--- src/rtl/alu_seq_if.sv ---
// alu_seq_if: request/response bundle for the sequential ALU.
// The master issues start/operands; the slave reports busy/done/result/flags.
interface alu_seq_if #(
    parameter int WIDTH = 8,
    parameter int CW    = $clog2(WIDTH)
);
    logic             start;
    logic [3:0]       op;
    logic [WIDTH-1:0] A;
    logic [WIDTH-1:0] B;
    logic             ci;
    logic             dec;
    logic [CW-1:0]    cnt;
    logic             busy;
    logic             done;
    logic [WIDTH-1:0] result;
    logic             C;
    logic             Z;
    logic             N;
    logic             V;

    modport master (
        output start, op, A, B, ci, dec, cnt,
        input  busy, done, result, C, Z, N, V
    );

    modport slave (
        input  start, op, A, B, ci, dec, cnt,
        output busy, done, result, C, Z, N, V
    );
endinterface

--- src/rtl/alu_seq.sv ---
// alu_seq: multi-cycle ALU with nibble-serial BCD adjust and serial shifts.
// Results and flags are registered and only change on the done pulse.
module alu_seq #(
    parameter int WIDTH = 8,
    parameter int CW    = $clog2(WIDTH)
) (
    input logic      clk,
    input logic      rst_n,
    alu_seq_if.slave bus
);
    localparam int MSB = WIDTH - 1;
    localparam logic [3:0] OP_ADD = 4'd0;
    localparam logic [3:0] OP_SUB = 4'd1;
    localparam logic [3:0] OP_AND = 4'd2;
    localparam logic [3:0] OP_OR  = 4'd3;
    localparam logic [3:0] OP_EOR = 4'd4;
    localparam logic [3:0] OP_ASL = 4'd5;
    localparam logic [3:0] OP_LSR = 4'd6;
    localparam logic [3:0] OP_ROL = 4'd7;
    localparam logic [3:0] OP_ROR = 4'd8;
    localparam logic [3:0] OP_INC = 4'd9;
    localparam logic [3:0] OP_DEC = 4'd10;
    localparam logic [3:0] OP_CMP = 4'd11;

    typedef enum logic [1:0] {IDLE, BIN, BCD, SHF} state_t;

    state_t           state_q, state_d;
    logic [3:0]       op_q, op_d;
    logic [WIDTH-1:0] a_q, a_d;
    logic [WIDTH-1:0] b_q, b_d;
    logic [WIDTH-1:0] r_q, r_d;
    logic             c_q, c_d;
    logic             v_q, v_d;
    logic [CW-1:0]    rem_q, rem_d;
    logic [WIDTH-1:0] res_q, res_d;
    logic             done_q, done_d;
    logic             cf_q, cf_d;
    logic             zf_q, zf_d;
    logic             nf_q, nf_d;
    logic             vf_q, vf_d;

    logic [WIDTH-1:0] bi;
    logic             cin;
    logic [WIDTH:0]   sum;
    logic             vb;
    logic [4:0]       s;
    logic [3:0]       dig;
    logic             dc;

    // Effective B/carry-in and the full binary sum of the incoming request
    always_comb begin
        bi  = bus.B;
        cin = bus.ci;
        unique case (bus.op)
            OP_SUB:  bi = ~bus.B;
            OP_INC:  begin bi = WIDTH'(1); cin = 1'b0; end
            OP_DEC:  begin bi = '1;        cin = 1'b0; end
            OP_CMP:  begin bi = ~bus.B;    cin = 1'b1; end
            default: ;
        endcase
        sum = {1'b0, bus.A} + {1'b0, bi} + {{WIDTH{1'b0}}, cin};
        vb  = (bus.A[MSB] == bi[MSB]) && (sum[MSB] != bus.A[MSB]);
    end

    // One decimal digit of the serial BCD adder/subtractor
    always_comb begin
        s   = {1'b0, a_q[3:0]} + {1'b0, b_q[3:0]} + {4'b0, c_q};
        dig = s[3:0];
        dc  = 1'b0;
        if (op_q == OP_SUB) begin
            dc = s[4];
            if (!s[4]) dig = s[3:0] - 4'd6;
        end else if (s > 5'd9) begin
            dig = s[3:0] + 4'd6;
            dc  = 1'b1;
        end
    end

    // Next-state, working registers and completion outputs
    always_comb begin
        state_d = state_q;
        op_d    = op_q;
        a_d     = a_q;
        b_d     = b_q;
        r_d     = r_q;
        c_d     = c_q;
        v_d     = v_q;
        rem_d   = rem_q;
        res_d   = res_q;
        cf_d    = cf_q;
        zf_d    = zf_q;
        nf_d    = nf_q;
        vf_d    = vf_q;
        done_d  = 1'b0;
        unique case (state_q)
            IDLE: begin
                if (bus.start) begin
                    op_d    = bus.op;
                    a_d     = bus.A;
                    b_d     = bi;
                    r_d     = sum[MSB:0];
                    c_d     = sum[WIDTH];
                    v_d     = vb;
                    rem_d   = '0;
                    state_d = BIN;
                    unique case (bus.op)
                        OP_ADD, OP_SUB: begin
                            if (bus.dec) begin
                                r_d     = '0;
                                c_d     = cin;
                                rem_d   = CW'(WIDTH / 4);
                                state_d = BCD;
                            end
                        end
                        OP_AND: begin r_d = bus.A & bus.B; c_d = bus.ci; v_d = 1'b0; end
                        OP_OR:  begin r_d = bus.A | bus.B; c_d = bus.ci; v_d = 1'b0; end
                        OP_EOR: begin r_d = bus.A ^ bus.B; c_d = bus.ci; v_d = 1'b0; end
                        OP_ASL, OP_LSR, OP_ROL, OP_ROR: begin
                            r_d     = bus.A;
                            c_d     = bus.ci;
                            v_d     = 1'b0;
                            rem_d   = bus.cnt;
                            state_d = SHF;
                        end
                        OP_INC, OP_DEC, OP_CMP: ;
                        default: begin r_d = bus.A; c_d = bus.ci; v_d = 1'b0; end
                    endcase
                end
            end
            BCD: begin
                if (rem_q != '0) begin
                    r_d   = {dig, r_q[MSB:4]};
                    a_d   = {4'h0, a_q[MSB:4]};
                    b_d   = {4'h0, b_q[MSB:4]};
                    c_d   = dc;
                    rem_d = rem_q - CW'(1);
                end
            end
            SHF: begin
                if (rem_q != '0) begin
                    unique case (op_q)
                        OP_ASL:  begin c_d = r_q[MSB]; r_d = {r_q[MSB-1:0], 1'b0}; end
                        OP_LSR:  begin c_d = r_q[0];   r_d = {1'b0, r_q[MSB:1]}; end
                        OP_ROL:  begin c_d = r_q[MSB]; r_d = {r_q[MSB-1:0], c_q}; end
                        default: begin c_d = r_q[0];   r_d = {c_q, r_q[MSB:1]}; end
                    endcase
                    rem_d = rem_q - CW'(1);
                end
            end
            default: ;
        endcase
        if (state_q != IDLE && rem_q == '0) begin
            res_d   = r_q;
            cf_d    = c_q;
            zf_d    = (r_q == '0);
            nf_d    = r_q[MSB];
            vf_d    = v_q;
            done_d  = 1'b1;
            state_d = IDLE;
        end
    end

    // State and datapath registers; reset aborts any operation in flight
    always_ff @(posedge clk or negedge rst_n) begin
        if (!rst_n) begin
            state_q <= IDLE;
            op_q    <= '0;
            a_q     <= '0;
            b_q     <= '0;
            r_q     <= '0;
            c_q     <= 1'b0;
            v_q     <= 1'b0;
            rem_q   <= '0;
            res_q   <= '0;
            done_q  <= 1'b0;
            cf_q    <= 1'b0;
            zf_q    <= 1'b0;
            nf_q    <= 1'b0;
            vf_q    <= 1'b0;
        end else begin
            state_q <= state_d;
            op_q    <= op_d;
            a_q     <= a_d;
            b_q     <= b_d;
            r_q     <= r_d;
            c_q     <= c_d;
            v_q     <= v_d;
            rem_q   <= rem_d;
            res_q   <= res_d;
            done_q  <= done_d;
            cf_q    <= cf_d;
            zf_q    <= zf_d;
            nf_q    <= nf_d;
            vf_q    <= vf_d;
        end
    end

    assign bus.busy   = (state_q != IDLE);
    assign bus.done   = done_q;
    assign bus.result = res_q;
    assign bus.C      = cf_q;
    assign bus.Z      = zf_q;
    assign bus.N      = nf_q;
    assign bus.V      = vf_q;
endmodule
--- src/flat_wrapper.sv ---
// flat-port wrapper written by rule: the top's interface ports become plain ports
module alu_seq_flat 
#(
    parameter int WIDTH = 8,
    parameter int CW    = $clog2(WIDTH)
)
  (clk, rst_n, bus_start, bus_op, bus_A, bus_B, bus_ci, bus_dec, bus_cnt, bus_busy, bus_done, bus_result, bus_C, bus_Z, bus_N, bus_V);
  alu_seq_if #(.WIDTH(WIDTH), .CW(CW)) bus_i ();
  input logic clk;
  input logic rst_n;
  input wire logic [$bits(bus_i.start)-1:0] bus_start;
  input wire logic [$bits(bus_i.op)-1:0] bus_op;
  input wire logic [$bits(bus_i.A)-1:0] bus_A;
  input wire logic [$bits(bus_i.B)-1:0] bus_B;
  input wire logic [$bits(bus_i.ci)-1:0] bus_ci;
  input wire logic [$bits(bus_i.dec)-1:0] bus_dec;
  input wire logic [$bits(bus_i.cnt)-1:0] bus_cnt;
  output wire logic [$bits(bus_i.busy)-1:0] bus_busy;
  output wire logic [$bits(bus_i.done)-1:0] bus_done;
  output wire logic [$bits(bus_i.result)-1:0] bus_result;
  output wire logic [$bits(bus_i.C)-1:0] bus_C;
  output wire logic [$bits(bus_i.Z)-1:0] bus_Z;
  output wire logic [$bits(bus_i.N)-1:0] bus_N;
  output wire logic [$bits(bus_i.V)-1:0] bus_V;
  assign bus_i.start = bus_start;
  assign bus_i.op = bus_op;
  assign bus_i.A = bus_A;
  assign bus_i.B = bus_B;
  assign bus_i.ci = bus_ci;
  assign bus_i.dec = bus_dec;
  assign bus_i.cnt = bus_cnt;
  assign bus_busy = bus_i.busy;
  assign bus_done = bus_i.done;
  assign bus_result = bus_i.result;
  assign bus_C = bus_i.C;
  assign bus_Z = bus_i.Z;
  assign bus_N = bus_i.N;
  assign bus_V = bus_i.V;
  alu_seq #(.WIDTH(WIDTH), .CW(CW)) u_core (.clk(clk), .rst_n(rst_n), .bus(bus_i));
endmodule
--- config.mk ---
export PLATFORM = ihp-sg13g2
export DESIGN_NAME = alu_seq_flat
export DESIGN_NICKNAME = d
export VERILOG_FILES = /design/src/rtl/alu_seq_if.sv /design/src/rtl/alu_seq.sv /design/src/flat_wrapper.sv
export SDC_FILE = /design/constraint.sdc
export NUM_CORES = 1
export LEC_CHECK = 0
export CORE_MARGIN = 22
export CORE_UTILIZATION = 50
export DETAILED_ROUTE_END_ITERATION = 6
export DONT_BUFFER_PORTS = 1
export GPL_ROUTABILITY_DRIVEN = 1
export PLACE_DENSITY = 0.67
export SYNTH_ARGS = -nofsm -noshare
export SYNTH_HDL_FRONTEND = slang
export SYNTH_SLANG_ARGS = --single-unit
--- constraint.sdc ---
create_clock -name clk -period 2.4 [get_ports clk]
set_clock_uncertainty 0.2 [all_clocks]
set_input_delay 0.48 -clock clk [delete_from_list [all_inputs] [get_ports clk]]
set_output_delay 0.48 -clock clk [all_outputs]
set_load 0.01 [all_outputs]
# Yosys cells after proc, flatten, opt, wreduce, memory -nomap -nowiden
# Index checks and enable logic that the tools add are counted.
# op_classes
n_addsub	7
magnitude_cmp	1
eq_ne	23
mux	39
n_bitwise	4
reduce_logical	26
# ops
operator	count
$pmux W8 S3	3
$mux W8	8
$pmux W8 S5	1
$pmux W8 S2	2
$eq A4 B3 Y1 const B	7
$eq A4 B4 Y1 const B	4
$mux W4	3
$pmux W3 S2	2
$mux W2	5
$reduce_bool A2 Y1	5
$reduce_or A2 Y1	5
$add A8 B8 Y9	1
$add A9 B1 Y9	1
$mux W1	9
$and A8 B8 Y8	1
$eq A4 B1 Y1 const B	2
$eq A4 B2 Y1 const B	2
$logic_not A8 Y1	1
$not A8 Y8	1
$or A8 B8 Y8	1
$xor A8 B8 Y8	1
$mux W3	2
$ne A2 B1 Y1 const B	3
$reduce_and A3 Y1	2
other kinds (23)	28
# totals
reg_bits	48
in_bits	28
output_inout_bits	14
word_cells	114

# Depth between registers and ports, before layout
# Gate-level depths: netlist of run 1.
# depth
depth_word	9
mapped_depth	12
mapped_depth_nobuf	9

# Worst setup path after synthesis of run 1
# No wires, ideal clock.
# synth_timing
path_type	input to register
start	in bus_op[3]
end	reg u_core.v_q
t_arrival_ns	1.837
t_required_ns	2.073
path_slack_ns	0.236
stages	11
path_cell_list	buf_8 nand2b_2 nand3b_1 mux2_1 and4_1 buf_2 a21oi_2 a21o_2 a221oi_1 mux2_1 o21ai_1
# synth_via
elab_chain_len	8
# synth_rtl
item	line	rtl
start, declared	flat_wrapper.sv:12	input wire logic [$bits(bus_i.op)-1:0] bus_op;
$eq A4 B4 Y1 or $eq A4 B1 Y1 (tied branches)	alu_seq.sv:54, alu_seq.sv:106	
$reduce_or A2 Y1 (no line)	--	
$pmux W8 S3	alu_seq.sv:54	unique case (bus.op)
$add A8 B8 Y9	alu_seq.sv:61	sum = {1'b0, bus.A} + {1'b0, bi} + {{WIDTH{1'b0}}, cin};
$add A9 B1 Y9	alu_seq.sv:61	
$ne A1 B1 Y1	alu_seq.sv:62	vb = (bus.A[MSB] == bi[MSB]) && (sum[MSB] != bus.A[MSB]);
$logic_and A1 B1 Y1	alu_seq.sv:62	
$mux W1 (*)	alu_seq.sv:106	unique case (bus.op)
end signal, assigned	alu_seq.sv:187	v_q <= v_d;
end, declared	alu_seq.sv:33	logic v_q, v_d;
# Mark *: on every way between the ends. The rest lies on a longest branch, timed or not.
# A chain may end at the register's enable or synchronous reset.

# Worst setup path in the final report of run 1
# Same ends and word-level chain as after synthesis.

==> summary.txt, run 1 <==
Status: finished clean
Number of synthesized register bits: 47
Crit path from: bus_op[3]
Global-route wire length before repair: 22500 µm
Die width: 162 µm
Post-cts hold buffer count: 0
Cell variety after synth: 39
Min Tclk post-route: 2.10 ns
Hold EP: u_core.a_q[7]$_DFFE_PN0P_
Post_cts resized: 0
Post-CTS Setup Repair Bufs: 0
WL/cell: 28.6 µm
Achievable Freq: 477 MHz
Syn avg cell area: 13.7 µm²
I/O pins: 42
Via Count: 3464
Most common flop cell mapped by yosys: dfrbpq_1
HP Start: u_core.a_q[7]$_DFFE_PN0P_
CORE AREA: 13300 µm²
Fin. Hold Viols: 0
Die area: 26100 µm²
WHS Path Cells: 2
Root buffer cell: buf_4
Syn nets: 532
Nets: 519
Sum of negative setup slack: 0 ns
Worst skew pair latency: 0.23 ns
Sequential-to-total area share from yosys stat: 33.4%
DR iter-0 viols: 200
Setup ws final: 0.304 ns
Most frequent cells in the layout: 76 x o21ai_1, 58 x nand2_1, 47 x dfrbpq_1
Seq. cell area: 2300 µm²
Largest net degree at the start of global routing: 48
Starting density of the core: 52.0%
Max VDD drop: 2830 µV
Leakage: 431 nW
Final setup fails: 0
WL final: 14000 µm
Post-place setup slack: 0.106 ns
Crit Path Category: input pin to register
Critical Path RT: 2.30 ns
Hold WC Path Type: register to register
Finished Core Util: 50.6%
Filler cells: 805
Power density over the cells: 224 nW/µm²
Residual DRC: 0
MaxCap Viol Count: 0
R2R Path End: u_core.a_q[1]$_DFFE_PN0P_
Share of layout cells above drive strength 1: 4.29%
Post-DRT Antenna Nets: 0
Vias in the first global route: 3377
RSZ-0062 raised after global routing: no
Htree depth: 3
DR vias/cell: 7.07
First-pass iteration count of the detailed router: 4
Crit path capture type: register
CTS tree: built
Tot GR Track Use: 7.52%
Multi-input gate area: 3990 µm²
Slew Viols, Final: 0
CP arrival: 2.00 ns
Fin crit share: 87.3%
Cell Rows: 30
Max-fanout violation count: 0
Clock Tree Buf Depth: 2
CP Max Fanout: 25
Most common cell after layout, fill and taps aside: o21ai_1
R2r setup slk: 0.52 ns
Worst slew margin: 82.3%
Antenna violations before repair: 0
Inserted Diodes: 0
Synthesis Warnings: 1
DP HPWL: 10900 µm
Mapped Area: 6900 µm²
Layout Area Growth over Synthesis: -2.60%
Slew @ Worst Pin: 0.444 ns
Clock sinks: 47
Aggregate global routing overflow: 0
CTS Buf Count: 9
# Taps: 0
Die Y: 162 µm
Startpoint types: input pin
GP Congestion: 0.519
PortBufs: 0
Worst flop-to-flop path startpoint: u_core.state_q[0]$_DFFE_PN0P_
Mapped Cells: 504
Worst-path clk slew: 0.05 ns
Worst Reg-to-Reg Cells: 7
==> state kept, by name (all words and copies together), names as in the netlist, 2 cells and up <==
| name | flops |
|---|---|
| u_core.a_q | 8 |
| u_core.b_q | 8 |
| u_core.bus.result | 8 |
| u_core.op_q | 4 |
| u_core.r_q | 8 |
| u_core.rem_q | 3 |
| u_core.state_q | 2 |
==> synthesized netlist by cell type (2+ instances only) <==
master    count  share of area, %
nand3_1      21               2.8
a21oi_2       2              0.42
buf_8         4               1.4
nand2b_1     10               1.3
dfrbpq_1     47                33
buf_1        28               2.9
buf_4         4              0.84
a221oi_1     15               3.2
xnor2_1      16               3.4
xor2_1        4              0.84
nor4_1        3              0.47
nand2b_2      2              0.42
nor2b_2       2              0.37
a21o_1        7               1.3
inv_1        31               2.4
nor3_1        6              0.79
buf_2         5              0.66
a21oi_1      22               2.9
nor2b_1       7              0.92
and2_1       10               1.3
o21ai_1      76                10
nand3b_1     11               2.0
nor2_1       38               4.0
or2_1         6              0.79
a22oi_1      21               3.3
nand4_1       4              0.63
mux2_1       33               8.7
nand2_1      58               6.1
==> metrics by stage <==
step | instance area, µm² | std cells | hold slack (ns) | total power (W)
6_report | 6720 | 490 | 0.106 | 0.00150
5_1_grt | 6720 | 490 | 0.134 | 0.00155
4_1_cts | 6720 | 490 | 0.105 | 0.00151
3_5_place_dp | 6590 | 480 | 0.0909 | 0.00120
3_3_place_gp | 6590 | 480 | 0.0891 | 0.00120
2_1_floorplan | 6900 | 504 | 0.0623 | 0.00120
==> final cells by class <==
class	count	share of cell area, %
clock buffers	9	1.94
clock inverters	1	0.0809
flip-flops and latches	47	34.2
inverters	31	2.51
repair buffers	18	1.94
multi-input cells	384	59.3
==> critical path, stage by stage <==
cell and delay (ns):
or2_1 0.14, o21ai_1 0.30, a21oi_2 0.17, xnor2_1 0.15, and2_2 0.11, a21o_2 0.15, a221oi_1 0.22, mux2_1 0.21
o21ai_1 0.07
==> logic make-up after synthesis <==
| family | Yosys count | synth area share (%) |
|---|---|---|
| flip-flops | 47 | 33.4 |
| AND/OR/NAND/NOR | 186 | 23.3 |
| multiplexers | 34 | 8.96 |
| XOR/XNOR | 20 | 4.21 |
| buffers and inverters | 73 | 8.91 |
| AO/OA/AOI/OAI | 144 | 21.3 |
==> routing by layer <==
metal | wire [µm] | GRT usage, % | vias up
Metal3 | 6280 | 11.7 | 105
Metal4 | 597 | 0 | 0
Metal5 | 0 | 0 | -
Metal1 | - | - | 1756
Metal2 | 7150 | 19.2 | 1603
==> power breakdown <==
part / total (W) / internal, W / switching [W]
Sequential: 0.00103 / 0.00103 / 0.0000000000000000000336
Clock: 0.000315 / 0.000139 / 0.000175
Combinational: 0.000161 / 0.0000714 / 0.0000895
==> worst max path at each step <==
stage / endpoint / slack (ns) / cells past startpoint
floorplan: u_core.v_q$_DFFE_PN0P_ / 0.24 / 11
global placement: u_core.v_q$_DFFE_PN0P_ / 0.15 / 9
detailed placement: u_core.v_q$_DFFE_PN0P_ / 0.11 / 9
CTS: u_core.v_q$_DFFE_PN0P_ / 0.35 / 9
global route: u_core.v_q$_DFFE_PN0P_ / 0.25 / 9
finish: u_core.v_q$_DFFE_PN0P_ / 0.30 / 9
Power figures use the tool's default switching activity.
==> run 2, diff against run 1 <==
- ABC_AREA: default -> 1
- PLACE_DENSITY: 0.67 -> 0.68
==> summary.txt, run 2 <==
Status: finished clean
Xor/xnor share of the synthesized area: 3.17%
Largest family of logic cells by synthesized area: simple AND/OR/NAND/NOR gates
Mux contribution to synthesized area: 0%
WL final: 12300 µm
Vias in the first global route: 3074
Setup ws final: 0.173 ns
Startpoint types: input pin
Most common cell after layout, fill and taps aside: nand2_1
PortBufs: 0
Post-cts hold buffer count: 0
Max VDD drop: 6650 µV
Final setup fails: 0
DR iter-0 viols: 238
CTS Buf Count: 9
Yosys top cell area share: 38.6%
Number of synthesized register bits: 47
Inserted Diodes: 0
Die Y: 153 µm
Critical Path RT: 2.31 ns
Via Count: 3296
Post-DRT Antenna Nets: 0
Fin crit share: 92.8%
Clock Tree Buf Depth: 2
Aggregate global routing overflow: 0
Layout Area Growth over Synthesis: 2.53%
Syn avg cell area: 12.3 µm²
Worst-path clk slew: 0.05 ns
Post-CTS Setup Repair Bufs: 0
Die area: 23500 µm²
Crit path capture type: register
Max-fanout violation count: 0
Tot Pwr: 0.00338 W
Hold WC Path Type: register to register
Die width: 153 µm
Post-place setup slack: -0.0301 ns
Achievable Freq: 449 MHz
DP HPWL: 10100 µm
Power density over the cells: 554 nW/µm²
Top cell type by total area after synthesis: dfrbpq_1
Worst slew margin: 83.9%
Complex-gate fraction of the synthesized area: 23.1%
CTS tree: built
Largest net degree at the start of global routing: 48
I/O pins: 42
Final std cell area, no fill: 6110 µm²
Cell Rows: 28
Synthesis Warnings: 1
Cell variety after synth: 25
Mapped Cells: 485
# Taps: 0
Synth top area cells: dfrbpq_1 39%, nand2_1 11%, o21ai_1 9.1%, a21oi_1 7.6%, inv_1 7.0%
Starting density of the core: 51.7%
Min Tclk post-route: 2.23 ns
MaxCap Viol Count: 0
Worst skew pair latency: 0.23 ns
Htree depth: 3
CP arrival: 2.14 ns
Post_cts resized: 0
DR vias/cell: 6.63
Slew Viols, Final: 0
Mapped Area: 5960 µm²
CP Max Fanout: 6
First-pass iteration count of the detailed router: 5
Root buffer cell: buf_4
Clock sinks: 47
GP Congestion: 0.516
Residual DRC: 0
Antenna violations before repair: 0
Placed cell area: 5970 µm²
Fin. Hold Viols: 0
Sequential-to-total area share from yosys stat: 38.6%
Share of layout cells above drive strength 1: 5.84%
Crit Path Category: input pin to register
Most common cell in the synthesized netlist: nand2_1
Syn nets: 513
Most frequent cells in the layout: 88 x nand2_1, 78 x inv_1, 60 x o21ai_1
Most common flop cell mapped by yosys: dfrbpq_1
Nets: 526
Slew @ Worst Pin: 0.403 ns
WL/cell: 24.8 µm
Global-route wire length before repair: 19200 µm
CORE AREA: 11500 µm²
Most frequent cells after synthesis: 88 x nand2_1, 77 x inv_1, 60 x o21ai_1, 50 x a21oi_1, 47 x dfrbpq_1
RSZ-0062 raised after global routing: no
Simple-gate share of the synthesized area: 25.9%
Tot GR Track Use: 7.17%
Leakage: 357 nW
[run 2: final timing paths]
check,to,depth (start not counted),slack (ns),from
max in group asynchronous,u_core.rem_q[0]$_DFFE_PN0P_,0,1.81,rst_n
min in group asynchronous,u_core.b_q[7]$_DFFE_PN0P_,0,0.15,rst_n
worst min-delay path,u_core.a_q[4]$_DFFE_PN0P_,2,0.1,u_core.a_q[4]$_DFFE_PN0P_
worst min register to register,u_core.a_q[4]$_DFFE_PN0P_,2,0.1,u_core.a_q[4]$_DFFE_PN0P_
worst max-delay path,u_core.c_q$_DFFE_PN0P_,21,0.17,bus_op[2]
worst max register to register,u_core.r_q[5]$_DFFE_PN0P_,15,0.39,u_core.b_q[0]$_DFFE_PN0P_
[run 2: layout make-up]
type / count / area [µm²]
clock buffers: 9 / 131
clock inverters: 1 / 5.44
fillers: 700 / 5420
inverters: 77 / 419
flip-flops and latches: 47 / 2300
multi-input cells: 344 / 3110
repair buffers: 19 / 140
[run 2: stage by stage]
stage               cells  setup TNS, ns  utilization, %  hold slack, ns
CTS                   497              0            53.0          0.0966
detailed placement    487        -0.0431            51.8          0.0826
floorplan             485              0               -          0.0680
global placement      487              0            51.8          0.0799
global route          497              0            53.0           0.106
finish                497              0            53.0          0.0970
[run 2: kinds of logic (layout without fill, tap and decap cells)]
| logic type | after synthesis | count (layout) |
|---|---|---|
| xor+xnor | 13 | 13 |
| flops | 47 | 47 |
| buf+inv | 94 | 106 |
| compound gates | 141 | 141 |
| simple gates | 190 | 190 |
[run 2: power by group]
group / switching [W] / total (W) / internal [W]
clock: 0.000169 / 0.000308 / 0.000139
combinational: 0.000857 / 0.00135 / 0.000493
sequential: 0.000165 / 0.00172 / 0.00156
[run 2: worst max-delay path: stages]
cell     delay, ns
nor2_2        0.08
nand3_1       0.21
nand2_2       0.14
nand2_2       0.09
a21oi_1       0.10
a21oi_1       0.07
nor2_2        0.09
nor2b_2       0.06
nand2_2       0.04
nand3_1       0.11
nand2_2       0.07
nand2_2       0.05
nand2_2       0.05
nand2_2       0.06
nand3_1       0.08
nand2_2       0.07
nand2_2       0.04
nand3_1       0.06
nand2_1       0.05
nand2_1       0.06
a21oi_2       0.06
[run 2: per-layer routing]
layer	up-vias	wire length, µm	global-route usage [%]
Metal1	1658	-	-
Metal2	1516	6090	17.7
Metal3	110	5740	11.7
Metal4	12	475	0
Metal5	-	35	0
==> run 3, diff against run 2 <==
- CTS_BUF_LIST: default -> sg13g2_buf_8
==> summary.txt, run 3 (synthesis results as in run 2) <==
Startpoint types: input pin
Die Y: 153 µm
GP Congestion: 0.516
Max-fanout violation count: 0
Fin. Hold Viols: 0
Via Count: 3257
CTS tree: built
Final setup fails: 0
RSZ-0062 raised after global routing: no
Inserted Diodes: 0
Worst skew pair latency: 0.17 ns
Min Tclk post-route: 2.29 ns
Post-CTS Setup Repair Bufs: 0
CP Max Fanout: 4
Most common cell after layout, fill and taps aside: nand2_1
Max VDD drop: 6920 µV
Vias in the first global route: 3075
Crit Path Category: input pin to register
Residual DRC: 0
Global-route wire length before repair: 19300 µm
Multi-input gate area: 3110 µm²
CORE AREA: 11500 µm²
Filler cells: 689
Post-DRT Antenna Nets: 0
Htree depth: 3
Crit path capture type: register
Post-cts hold buffer count: 0
DR iter-0 viols: 238
Power density over the cells: 572 nW/µm²
CP arrival: 2.14 ns
CTS Buf Count: 9
Slew Viols, Final: 0
Antenna violations before repair: 0
Clock Tree Buf Depth: 2
Critical Path RT: 2.25 ns
Largest net degree at the start of global routing: 48
Layout Area Growth over Synthesis: 4.05%
I/O pins: 42
WL final: 12400 µm
Cell Rows: 28
WHS: 0.0930 ns
Root buffer cell: buf_8
Seq. cell area: 2300 µm²
Most frequent cells in the layout: 88 x nand2_1, 78 x inv_1, 60 x o21ai_1
Final std cell area, no fill: 6200 µm²
Layout Cells excl Fill: 498
Worst slew margin: 84.9%
Leakage: 356 nW
Tot GR Track Use: 7.21%
Clock sinks: 47
# Taps: 0
Placed cell area: 5970 µm²
First-pass iteration count of the detailed router: 4
Starting density of the core: 51.7%
Hold WC Path Type: register to register
Die area: 23500 µm²
Achievable Freq: 437 MHz
Status: finished clean
Sum of negative setup slack: 0 ns
WL/cell: 24.9 µm
Inst Count DP: 487
Slew @ Worst Pin: 0.379 ns
DP HPWL: 10100 µm
Post_cts resized: 0
Share of layout cells above drive strength 1: 6.02%
Finished Core Util: 53.8%
Die width: 153 µm
MaxCap Viol Count: 0
DR vias/cell: 6.54
PortBufs: 0
Fin crit share: 95.3%
Worst-path clk slew: 0.03 ns
Nets: 527
R2r setup slk: 0.41 ns
Aggregate global routing overflow: 0
-- run 3: worst paths after layout --
path	start	to	cells after the start
max in group asynchronous	rst_n	u_core.op_q[1]$_DFFE_PN0P_	0
worst min-delay path	u_core.a_q[4]$_DFFE_PN0P_	u_core.a_q[4]$_DFFE_PN0P_	2
worst max register to register	u_core.b_q[0]$_DFFE_PN0P_	u_core.r_q[6]$_DFFE_PN0P_	17
worst min register to register	u_core.a_q[4]$_DFFE_PN0P_	u_core.a_q[4]$_DFFE_PN0P_	2
worst max-delay path	bus_op[2]	u_core.c_q$_DFFE_PN0P_	21
min in group asynchronous	rst_n	u_core.b_q[7]$_DFFE_PN0P_	0
-- run 3: cell type report --
class	instances	area share (%)
clock buffer	9	3.42
timing repair buffer	20	2.40
multi-input combinational	344	50.2
sequential	47	37.1
inverter	77	6.76
clock inverter	1	0.0878
-- run 3: power breakdown --
part           switching [W]  internal [W]  total, W
Combinational       0.000852      0.000494   0.00135
Sequential          0.000164       0.00156   0.00173
Clock               0.000199      0.000277  0.000476
Total                0.00121       0.00233   0.00355
-- run 3: worst max-delay path, stage by stage --
cell	delay [ns]
nor2_2	0.09
nand3_1	0.15
buf_2	0.13
nand3_1	0.05
nand3_1	0.12
xnor2_1	0.14
nor2_2	0.08
nor2b_2	0.08
nand2_2	0.07
nand3_1	0.07
nand2_2	0.07
nand2_2	0.04
nand2_2	0.07
nand2_2	0.05
nand3_1	0.14
nand2_2	0.07
nand2_2	0.05
nand3_1	0.04
nand2_1	0.05
nand2_1	0.05
a21oi_2	0.06
-- run 3: per-layer routing --
metal / track usage (%) / vias up / routed length, µm
Metal4: 0 / 0 / 781
Metal2: 17.7 / 1490 / 5900
Metal3: 11.8 / 108 / 5700
Metal1: - / 1659 / -
Metal5: 0 / - / 0
-- run 3: metrics by stage --
step / power, W / worst slack, ns
after floorplan: 0.00275 / 0.203
after global placement: 0.00304 / 0.0994
after detailed placement: 0.00308 / -0.0301
after CTS: 0.00356 / 0.158
after global routing: 0.00381 / 0.00353
final: 0.00355 / 0.113
